File: src/rtl/obs_capture_pkg.sv
// Shared state encoding and record layout for the obs_capture change logger.
package obs_capture_pkg;

  typedef enum logic [1:0] {
    IDLE  = 2'd0,
    PRIME = 2'd1,
    RUN   = 2'd2,
    DRAIN = 2'd3
  } state_t;

  localparam int VAL_W  = 3;
  localparam int TS_LSB = 0;

  // Record layout: {wrap, qval, udp_out, muxout, ts}
  function automatic int rec_w(input int ts_w);
    return ts_w + VAL_W + 1;
  endfunction

  function automatic int wrap_bit(input int ts_w);
    return ts_w + VAL_W;
  endfunction

  function automatic int val_msb(input int ts_w);
    return ts_w + VAL_W - 1;
  endfunction

  function automatic int val_lsb(input int ts_w);
    return ts_w;
  endfunction

  function automatic int ts_msb(input int ts_w);
    return ts_w - 1;
  endfunction

endpackage

File: src/rtl/obs_fifo.sv
// Synchronous FIFO with wrap-bit pointers; head is the oldest entry, zero when empty.
module obs_fifo #(
  parameter int DEPTH = 8,
  parameter int WIDTH = 16
) (
  input  logic             clk,
  input  logic             rst_n,
  input  logic             push,
  input  logic [WIDTH-1:0] push_data,
  input  logic             pop,
  output logic             full,
  output logic             empty,
  output logic [WIDTH-1:0] head
);

  localparam int AW = $clog2(DEPTH);

  logic [AW:0]      wr_ptr_reg;
  logic [AW:0]      rd_ptr_reg;
  logic [WIDTH-1:0] mem [DEPTH];
  logic             push_ok;
  logic             pop_ok;

  assign empty   = (wr_ptr_reg == rd_ptr_reg);
  assign full    = (wr_ptr_reg[AW] != rd_ptr_reg[AW]) &&
                   (wr_ptr_reg[AW-1:0] == rd_ptr_reg[AW-1:0]);
  assign pop_ok  = pop && !empty;
  // A push into a full FIFO is legal when the head leaves in the same cycle.
  assign push_ok = push && (!full || pop_ok);

  always_ff @(posedge clk or negedge rst_n) begin
    if (!rst_n) begin
      wr_ptr_reg <= '0;
      rd_ptr_reg <= '0;
    end else begin
      if (push_ok) wr_ptr_reg <= wr_ptr_reg + 1'b1;
      if (pop_ok)  rd_ptr_reg <= rd_ptr_reg + 1'b1;
    end
  end

  always_ff @(posedge clk) begin
    if (push_ok) mem[wr_ptr_reg[AW-1:0]] <= push_data;
  end

  assign head = empty ? '0 : mem[rd_ptr_reg[AW-1:0]];

endmodule

File: src/rtl/obs_capture.sv
// Samples qval/udp_out/muxout each cycle and logs timestamped changes into a FIFO
// drained over a valid/ready port.
module obs_capture
  import obs_capture_pkg::*;
#(
  parameter int DEPTH  = 8,
  parameter int TS_W   = 12,
  parameter int DROP_W = 8
) (
  input  logic                     clock,
  input  logic                     clear,
  input  logic                     start,
  input  logic                     stop,
  input  logic                     qval,
  input  logic                     udp_out,
  input  logic                     muxout,
  output logic                     out_valid,
  input  logic                     out_ready,
  output logic [rec_w(TS_W)-1:0]   out_data,
  output logic                     busy,
  output logic                     overflow,
  output logic [DROP_W-1:0]        drop_count
);

  localparam int REC_W    = rec_w(TS_W);
  localparam int WRAP_BIT = wrap_bit(TS_W);
  localparam int VAL_MSB  = val_msb(TS_W);
  localparam int VAL_LSB  = val_lsb(TS_W);
  localparam int TS_MSB   = ts_msb(TS_W);

  state_t            state_reg, state_next;
  logic [VAL_W-1:0]  smp_reg;
  logic [VAL_W-1:0]  last_reg, last_next;
  logic [TS_W-1:0]   ts_reg, ts_next;
  logic              overflow_reg;
  logic [DROP_W-1:0] drop_reg;

  logic              push, pop, drop;
  logic              fifo_full, fifo_empty;
  logic              rec_wrap;
  logic [VAL_W-1:0]  rec_val;
  logic [TS_W-1:0]   rec_ts;
  logic [REC_W-1:0]  push_data;

  always_comb begin
    state_next = state_reg;
    ts_next    = ts_reg;
    last_next  = last_reg;
    push       = 1'b0;
    rec_wrap   = 1'b0;
    rec_val    = smp_reg;
    rec_ts     = ts_reg;
    case (state_reg)
      IDLE: if (start) state_next = PRIME;
      PRIME: begin
        push       = 1'b1;
        rec_ts     = '0;
        ts_next    = '0;
        last_next  = smp_reg;
        state_next = RUN;
      end
      RUN: begin
        if (stop) begin
          state_next = DRAIN;
        end else if (&ts_reg) begin
          // Wrap wins; last is held so a coincident change is logged next cycle.
          push     = 1'b1;
          rec_wrap = 1'b1;
          rec_val  = last_reg;
          ts_next  = '0;
        end else begin
          ts_next = ts_reg + 1'b1;
          if (smp_reg != last_reg) begin
            push      = 1'b1;
            last_next = smp_reg;
          end
        end
      end
      DRAIN: if (fifo_empty) state_next = IDLE;
      default: state_next = IDLE;
    endcase
  end

  always_comb begin
    push_data                  = '0;
    push_data[WRAP_BIT]        = rec_wrap;
    push_data[VAL_MSB:VAL_LSB] = rec_val;
    push_data[TS_MSB:TS_LSB]   = rec_ts;
  end

  assign out_valid = !fifo_empty;
  assign pop       = out_valid && out_ready;
  assign drop      = push && fifo_full && !pop;

  always_ff @(posedge clock or negedge clear) begin
    if (!clear) begin
      state_reg    <= IDLE;
      smp_reg      <= '0;
      last_reg     <= '0;
      ts_reg       <= '0;
      overflow_reg <= 1'b0;
      drop_reg     <= '0;
    end else begin
      state_reg <= state_next;
      smp_reg   <= {qval, udp_out, muxout};
      last_reg  <= last_next;
      ts_reg    <= ts_next;
      if (drop) begin
        overflow_reg <= 1'b1;
        if (drop_reg != '1) drop_reg <= drop_reg + 1'b1;
      end
    end
  end

  obs_fifo #(
    .DEPTH (DEPTH),
    .WIDTH (REC_W)
  ) u_fifo (
    .clk       (clock),
    .rst_n     (clear),
    .push      (push),
    .push_data (push_data),
    .pop       (pop),
    .full      (fifo_full),
    .empty     (fifo_empty),
    .head      (out_data)
  );

  assign busy       = (state_reg != IDLE);
  assign overflow   = overflow_reg;
  assign drop_count = drop_reg;

endmodule

File: config.mk
export PLATFORM = ihp-sg13g2
export DESIGN_NAME = obs_capture
export DESIGN_NICKNAME = d
export VERILOG_FILES = /design/src/rtl/obs_capture_pkg.sv /design/src/rtl/obs_fifo.sv /design/src/rtl/obs_capture.sv
export SDC_FILE = /design/constraint.sdc
export NUM_CORES = 1
export LEC_CHECK = 0
export BUFFER_PORTS_ARGS = -buffer_cell sg13g2_buf_2
export CORE_MARGIN = 18
export CORE_UTILIZATION = 35
export DETAILED_ROUTE_END_ITERATION = 7
export PLACE_DENSITY = 0.56
export SETUP_SLACK_MARGIN = 0.2
export SLEW_MARGIN = 5
export SYNTH_ARGS = -nofsm -noshare
export SYNTH_HDL_FRONTEND = slang
export SYNTH_SLANG_ARGS = --single-unit
File: constraint.sdc
create_clock -name clock -period 2.1 [get_ports clock]
set_clock_uncertainty 0.1 [all_clocks]
set_input_delay 0.315 -clock clock [delete_from_list [all_inputs] [get_ports clock]]
set_output_delay 0.315 -clock clock [all_outputs]
set_load 0.05 [all_outputs]
* After elaboration in Yosys (flattened, before gate mapping)
Memory sizes are Yosys's and may differ from the RTL's.
Index checks and enable logic that the tools add are counted.
** Storage, ports and cells
- Logic and storage cells :: 70
- Memory bits (writable) :: 128
- Bits in read-only memories :: 0
- Bits in latches :: 0
- Bits in registers :: 37
- Memories kept :: 1
- Input port bits :: 8
- Output and inout bits :: 27
** Memories
- u_fifo.mem :: depth 8, bits a word 16, rd ports 1, clocked after memory_dff 0, wr ports 1, RTL line obs_fifo.sv:20 : logic [WIDTH-1:0] mem [DEPTH];
** Cells by class
- Shift-type cells :: 0
- Reductions and logical operators :: 18
- Order comparisons :: 0
- Multiply operators :: 0
- Bitwise operators :: 0
- Div/mod/pow operators :: 0
- Equality and inequality tests :: 14
- Multiplexer cells :: 25
- $add $sub $neg :: 4
** Operators by type and width (count)
- 12-bit two-way mux :: 3
- 12-bit case mux with 2 select lines :: 1
- 3-bit two-way mux :: 6
- 16-bit two-way mux :: 1
- 12-bit by 1-bit adder with 12-bit output (second input constant) :: 1
- 12-bit AND reduction :: 1
- 2-bit != test (second input constant) :: 5
- 4-bit by 1-bit adder with 4-bit output (second input constant) :: 2
- 8-bit by 1-bit adder with 8-bit output (second input constant) :: 1
- 1-bit two-way mux :: 8
- 8-bit != test (second input constant) :: 1
- 2-bit case mux with 4 select lines :: 1
- 1-bit logical AND :: 6
- 2-bit two-way mux :: 3
- 3-bit case mux with 2 select lines :: 1
- 2-bit equality test (second input constant) :: 2
- 4-bit equality test :: 1
- 2-bit AND reduction :: 2
- 4-bit AND reduction :: 1
- 2-bit nonzero test :: 2
- 3-bit equality test :: 1
- 1-bit zero test :: 3
- 3-bit != test :: 1
- 3-bit AND reduction :: 1
- other kinds (6) :: 6

* Logic depth before layout (Yosys ltp)
- Word-level depth :: 8
- Mapped depth :: 10
- Mapped depth without buffers :: 5

* Cells and area by module
Synthesis repeated with hierarchy kept, for this count alone.
** Second synthesis, totals
- Cells, all modules :: 620
- Area total of the unflattened synthesis :: 15028.7 um^2
** Modules (own cells, without submodules)
- obs_fifo :: sequential area each 6662.5 um^2, times used 1, area each 12236.3 um^2, cells each 461
- obs_capture :: sequential area each 1420.7 um^2, times used 1, area each 2792.4 um^2, cells each 159

* Worst setup path before layout
OpenSTA, ideal clock, no wires.
- Path type :: register -> output
- Start point :: register u_fifo.rd_ptr_reg[0]
- End point :: output port out_data[10]
- Data arrival time :: 1326 ps
- Buffers on the path :: 2
- Required time :: 1685 ps
- Path slack :: 359 ps
- Stages on the path, launching flop included :: 6
- Cell sequence :: dfrbpq_1 > buf_2 > buf_1 > mux4_1 > nand2b_1 > a21oi_1
** Between the ends
- Word-level cells in the longest chain between the ends :: 2
- Elaborated cells between the ends (all ways) :: 3
- Classes of those cells :: 1 x eq/ne; 1 x mux; 1 x memory
** Ends and longest elaborated chain
- start: declaration :: RTL line obs_fifo.sv:19 : logic [AW:0] rd_ptr_reg;
- start signal: assignment :: RTL line obs_fifo.sv:37 : if (pop_ok) rd_ptr_reg <= rd_ptr_reg + 1'b1;
- memory read 8 x 16 bit or 4-bit equality test (tied branches)
- 16-bit two-way mux (*) :: RTL line obs_fifo.sv:45 : assign head = empty ? '0 : mem[rd_ptr_reg[AW-1:0]];
- end: declaration :: RTL line obs_capture.sv:19 : output logic [rec_w(TS_W)-1:0] out_data,
Every way passes the cells marked *; elsewhere a longest branch is shown, timed or not.

* Worst setup path after layout
- Start point :: register u_fifo.rd_ptr_reg[0]
- End point :: output port out_data[7]
The elaborated chain is that of the path after synthesis.

==> results by stage <==
Final layout:
- The number of flip-flops in the largest register is 128.
- After routing the design area is 17,320 µm².
- From synthesis to final layout, the design area changed by 22.53%.
- The final antenna diode count is 0.
- The final net count is 822.
- The post-route netlist has 16.28% of its cells at a drive strength greater than 1.
- Cells fill 43.91% of the core in the end.
- The top cell types in the final layout, fill and taps aside, are dfrbpq_1 (161), mux2_1 (140), tiehi (128).
- The most common cell after layout, fill and taps aside is dfrbpq_1.

Timing:
- The final hold violation count is 0.
- The final critical-path share of the clock period is 86.15%.
- Setup repair after global routing could not meet its margin everywhere.
- The number of max-fanout violations in the final report came to 1.
- The shortest clock period the worst path allows after layout is 1.809 ns.
- The worst relative slew slack is 78.94%.
- The transition time at the pin with the least slew margin is 0.5281 ns.
- In the final timing run, aggregate negative setup slack is 0 ns.
- The setup violation total in the final timing report is 0.
- Static timing analysis puts the maximum clock frequency at 552.8 MHz.
- The number of pins with negative max-slew slack in the final report came to 0.

Route:
- In the routed design, unresolved DRC markers number 0.
- The number of vias after detailed routing is 4,814.
- The number of vias per cell after detailed routing is 5.892.
- The wire length per cell is 30.52 µm.
- The detailed router finished its first iteration with 225 violations.
- The remaining antenna violation count is 0.
- After detailed routing, the total wire length is 24,930 µm.
- The length of the first detailed-routing pass in iterations is 4.

Worst setup path:
- The source of the worst register-to-register timing path is ts_reg[0]$_DFFE_PN0P_.
- The largest driver fanout on the critical path is 8.
- The worst register-to-register path ends at u_fifo.mem[7][8]$_DFFE_PP_.
- The number of cells on the worst reg-to-reg path is 7.
- The kind of end point of the critical path is an output pin.
- The critical path class is reg2out.
- STA puts the critical path data required time at 1.68 ns.
- The worst setup path is launched from a flop.
- The worst-case register-to-register setup slack is 0.31 ns.
- For the worst setup path, the data arrival time is 1.39 ns.

Status:
- The run finished, with violations left.
- The checks that failed: max-fanout violations.

Clock tree:
- The clock tree from TritonCTS is built.
- The clock input transition at the sequential cells of the worst setup and hold paths is 0.03 ns.
- The level count of the clock H-tree is 5.
- The library cell used as clock root buffer is buf_8.
- At the later pin of the worst-skew pair, clock insertion delay measures 0.37 ns.
- The CTS buffer count is 49.
- The clock passes through at most 3 buffers.
- The total number of clock tree sinks is 165.

Global routing:
- The number of antenna violations at the first check in global routing is 0.
- The pin count of the biggest net entering global routing is 17.
- The global-route total usage across every layer is 6.031%.
- The number of global-route vias before repair came to 5,293.
- The remaining global-route overflow is 0.
- The busiest metal layer after global routing is Metal2.
- The first global-routing pass estimated 38,570 µm of wire.
- The Metal2 usage is 14.61%.
- Global routing used 9.962% of the available Metal3 tracks.
- Global routing consumed, on the Metal4 layer, 0% of the routing resources.

Synthesis:
- The top cell type by area accounts for 57.19% of the synthesized area.
- The synthesized netlist occupies a cell area of 14,130 µm².
- The synthesized design contains 165 register bits.
- The biggest area contributor in the post-synthesis netlist is dfrbpq_1.
- The mean instance size in the synthesized netlist is 24.50 µm².
- Summing the sequential cell areas from Yosys gives 57.19% of the chip area.
- The number of different library cells in the post-synthesis netlist is 28.
- For this run, the number of Yosys warnings is 1.
- The gate count of the mapped netlist is 577.
- By area the synthesized netlist is led by dfrbpq_1 (57%), mux2_1 (18%), mux4_1 (8.6%), nand2_1 (1.7%), xor2_1 (1.7%).

Floorplan:
- The height of the die is 237.0 µm.
- From left edge to right edge, the die measures 237.0 µm.
- Pin placement for this block handled 35 I/O pins.
- The initialized floorplan defines 52 standard-cell rows.
- The overall die area is 56,150 µm².
- The flow inserted 0 tap cells.
- The floorplan core area is 39,440 µm².
- The initial cell density of the core is 35.84%.

Job:
- The reported max-cap violation count is 0.

Place:
- The post-place instance area is 15,330 µm².
- The HPWL after detailed placement is 18,280 µm.
- The last weighted congestion value of the routability-driven placer is 0.4549.
- The number of buffers inserted by port buffering is 34.

Power:
- The static power due to leakage is 1498 nW.
- After layout, the design draws a total of 11.32 mW.
- The power per standard cell area is 653.7 nW/µm².
- The maximum ir drop on the vdd rail is 0.007428 V.

Worst hold path:
- The class of the tightest hold or removal check is in2async.
==> critical path: stages, from the launching register on <==
cell	delay, ns
dfrbpq_1	0.22
buf_8	0.13
buf_4	0.16
mux4_1	0.25
nand2_1	0.05
a21oi_1	0.07
buf_2	0.15
==> per-stage QoR <==
| step | cells | worst slack [ns] | hold WS [ns] |
|---|---|---|---|
| detailed placement | 752 | 0.1202 | 0.1754 |
| floorplan | 704 | 0.3586 | 0.1680 |
| CTS | 813 | 0.2014 | 0.02293 |
| finish | 817 | 0.2909 | 0.04030 |
| global route | 817 | 0.1852 | 0.006602 |
| global placement | 752 | 0.1163 | 0.1722 |
==> where the power goes <==
part / switching (mW) / internal [mW]
Clock: 1.04 / 2.26
Sequential: 0.266 / 5.01
Combinational: 1.20 / 1.53
Total: 2.51 / 8.81
==> synth_stat cells, drive strengths merged <==
cell,count
o21ai,6
nor2,15
mux4,32
inv,14
nand3,12
a221oi,1
dfrbpq,165
nand4,7
and2,2
buf,50
and4,1
nor3,5
or2,2
nor4,11
nand2b,19
nand2,34
mux2,140
xor2,17
a21o,1
xnor2,9
a21oi,18
tiehi,1
and3,1
or4,1
nor2b,13
==> worst max path at each step <==
stage,start,depth (start not counted),end
after floorplan,u_fifo.rd_ptr_reg[0]$_DFFE_PN0P_,5,out_data[10]
after global placement,ts_reg[0]$_DFFE_PN0P_,7,u_fifo.mem[3][15]$_DFFE_PP_
after detailed placement,ts_reg[0]$_DFFE_PN0P_,7,u_fifo.mem[3][4]$_DFFE_PP_
after CTS,ts_reg[0]$_DFFE_PN0P_,8,u_fifo.mem[6][11]$_DFFE_PP_
after global routing,u_fifo.rd_ptr_reg[0]$_DFFE_PN0P_,6,out_data[9]
final,u_fifo.rd_ptr_reg[0]$_DFFE_PN0P_,6,out_data[7]
==> what timing repair did <==
| action | in CTS | in global routing |
|---|---|---|
| endpoints found under the setup margin | 91 | 133 |
| pin swaps | 2 | 6 |
| hold buffers | 3 | 0 |
| endpoints found under the hold margin | 3 | 0 |
| setup buffers | 4 | 4 |
| resized for setup | 37 | 41 |
==> metal layers <==
metal / part of all wire [%] / routed length, µm
Metal4: 0.87 / 218
Metal2: 54 / 13570
Metal5: 0 / 0
Metal3: 45 / 11140
==> area by class of cell <==
type                       instances  area [µm²]
fill                            2282       22120
sequential                       165        8090
multi-input combinational        347        5498
clock buffer                      49        1504
timing repair buffer             109        1194
tie                              128       929.0
inverter                          14       76.20
clock inverter                     5       27.22
==> cells by family after synthesis <==
| logic type | after synthesis | share of synthesized area [%] |
|---|---|---|
| compound gates | 26 | 1.733 |
| simple gates | 123 | 7.599 |
| xor+xnor | 26 | 2.670 |
| other cells | 1 | 0.05135 |
| flops | 165 | 57.19 |
| mux | 172 | 26.60 |
| buf+inv | 64 | 4.159 |
Power figures use the tool's default switching activity.
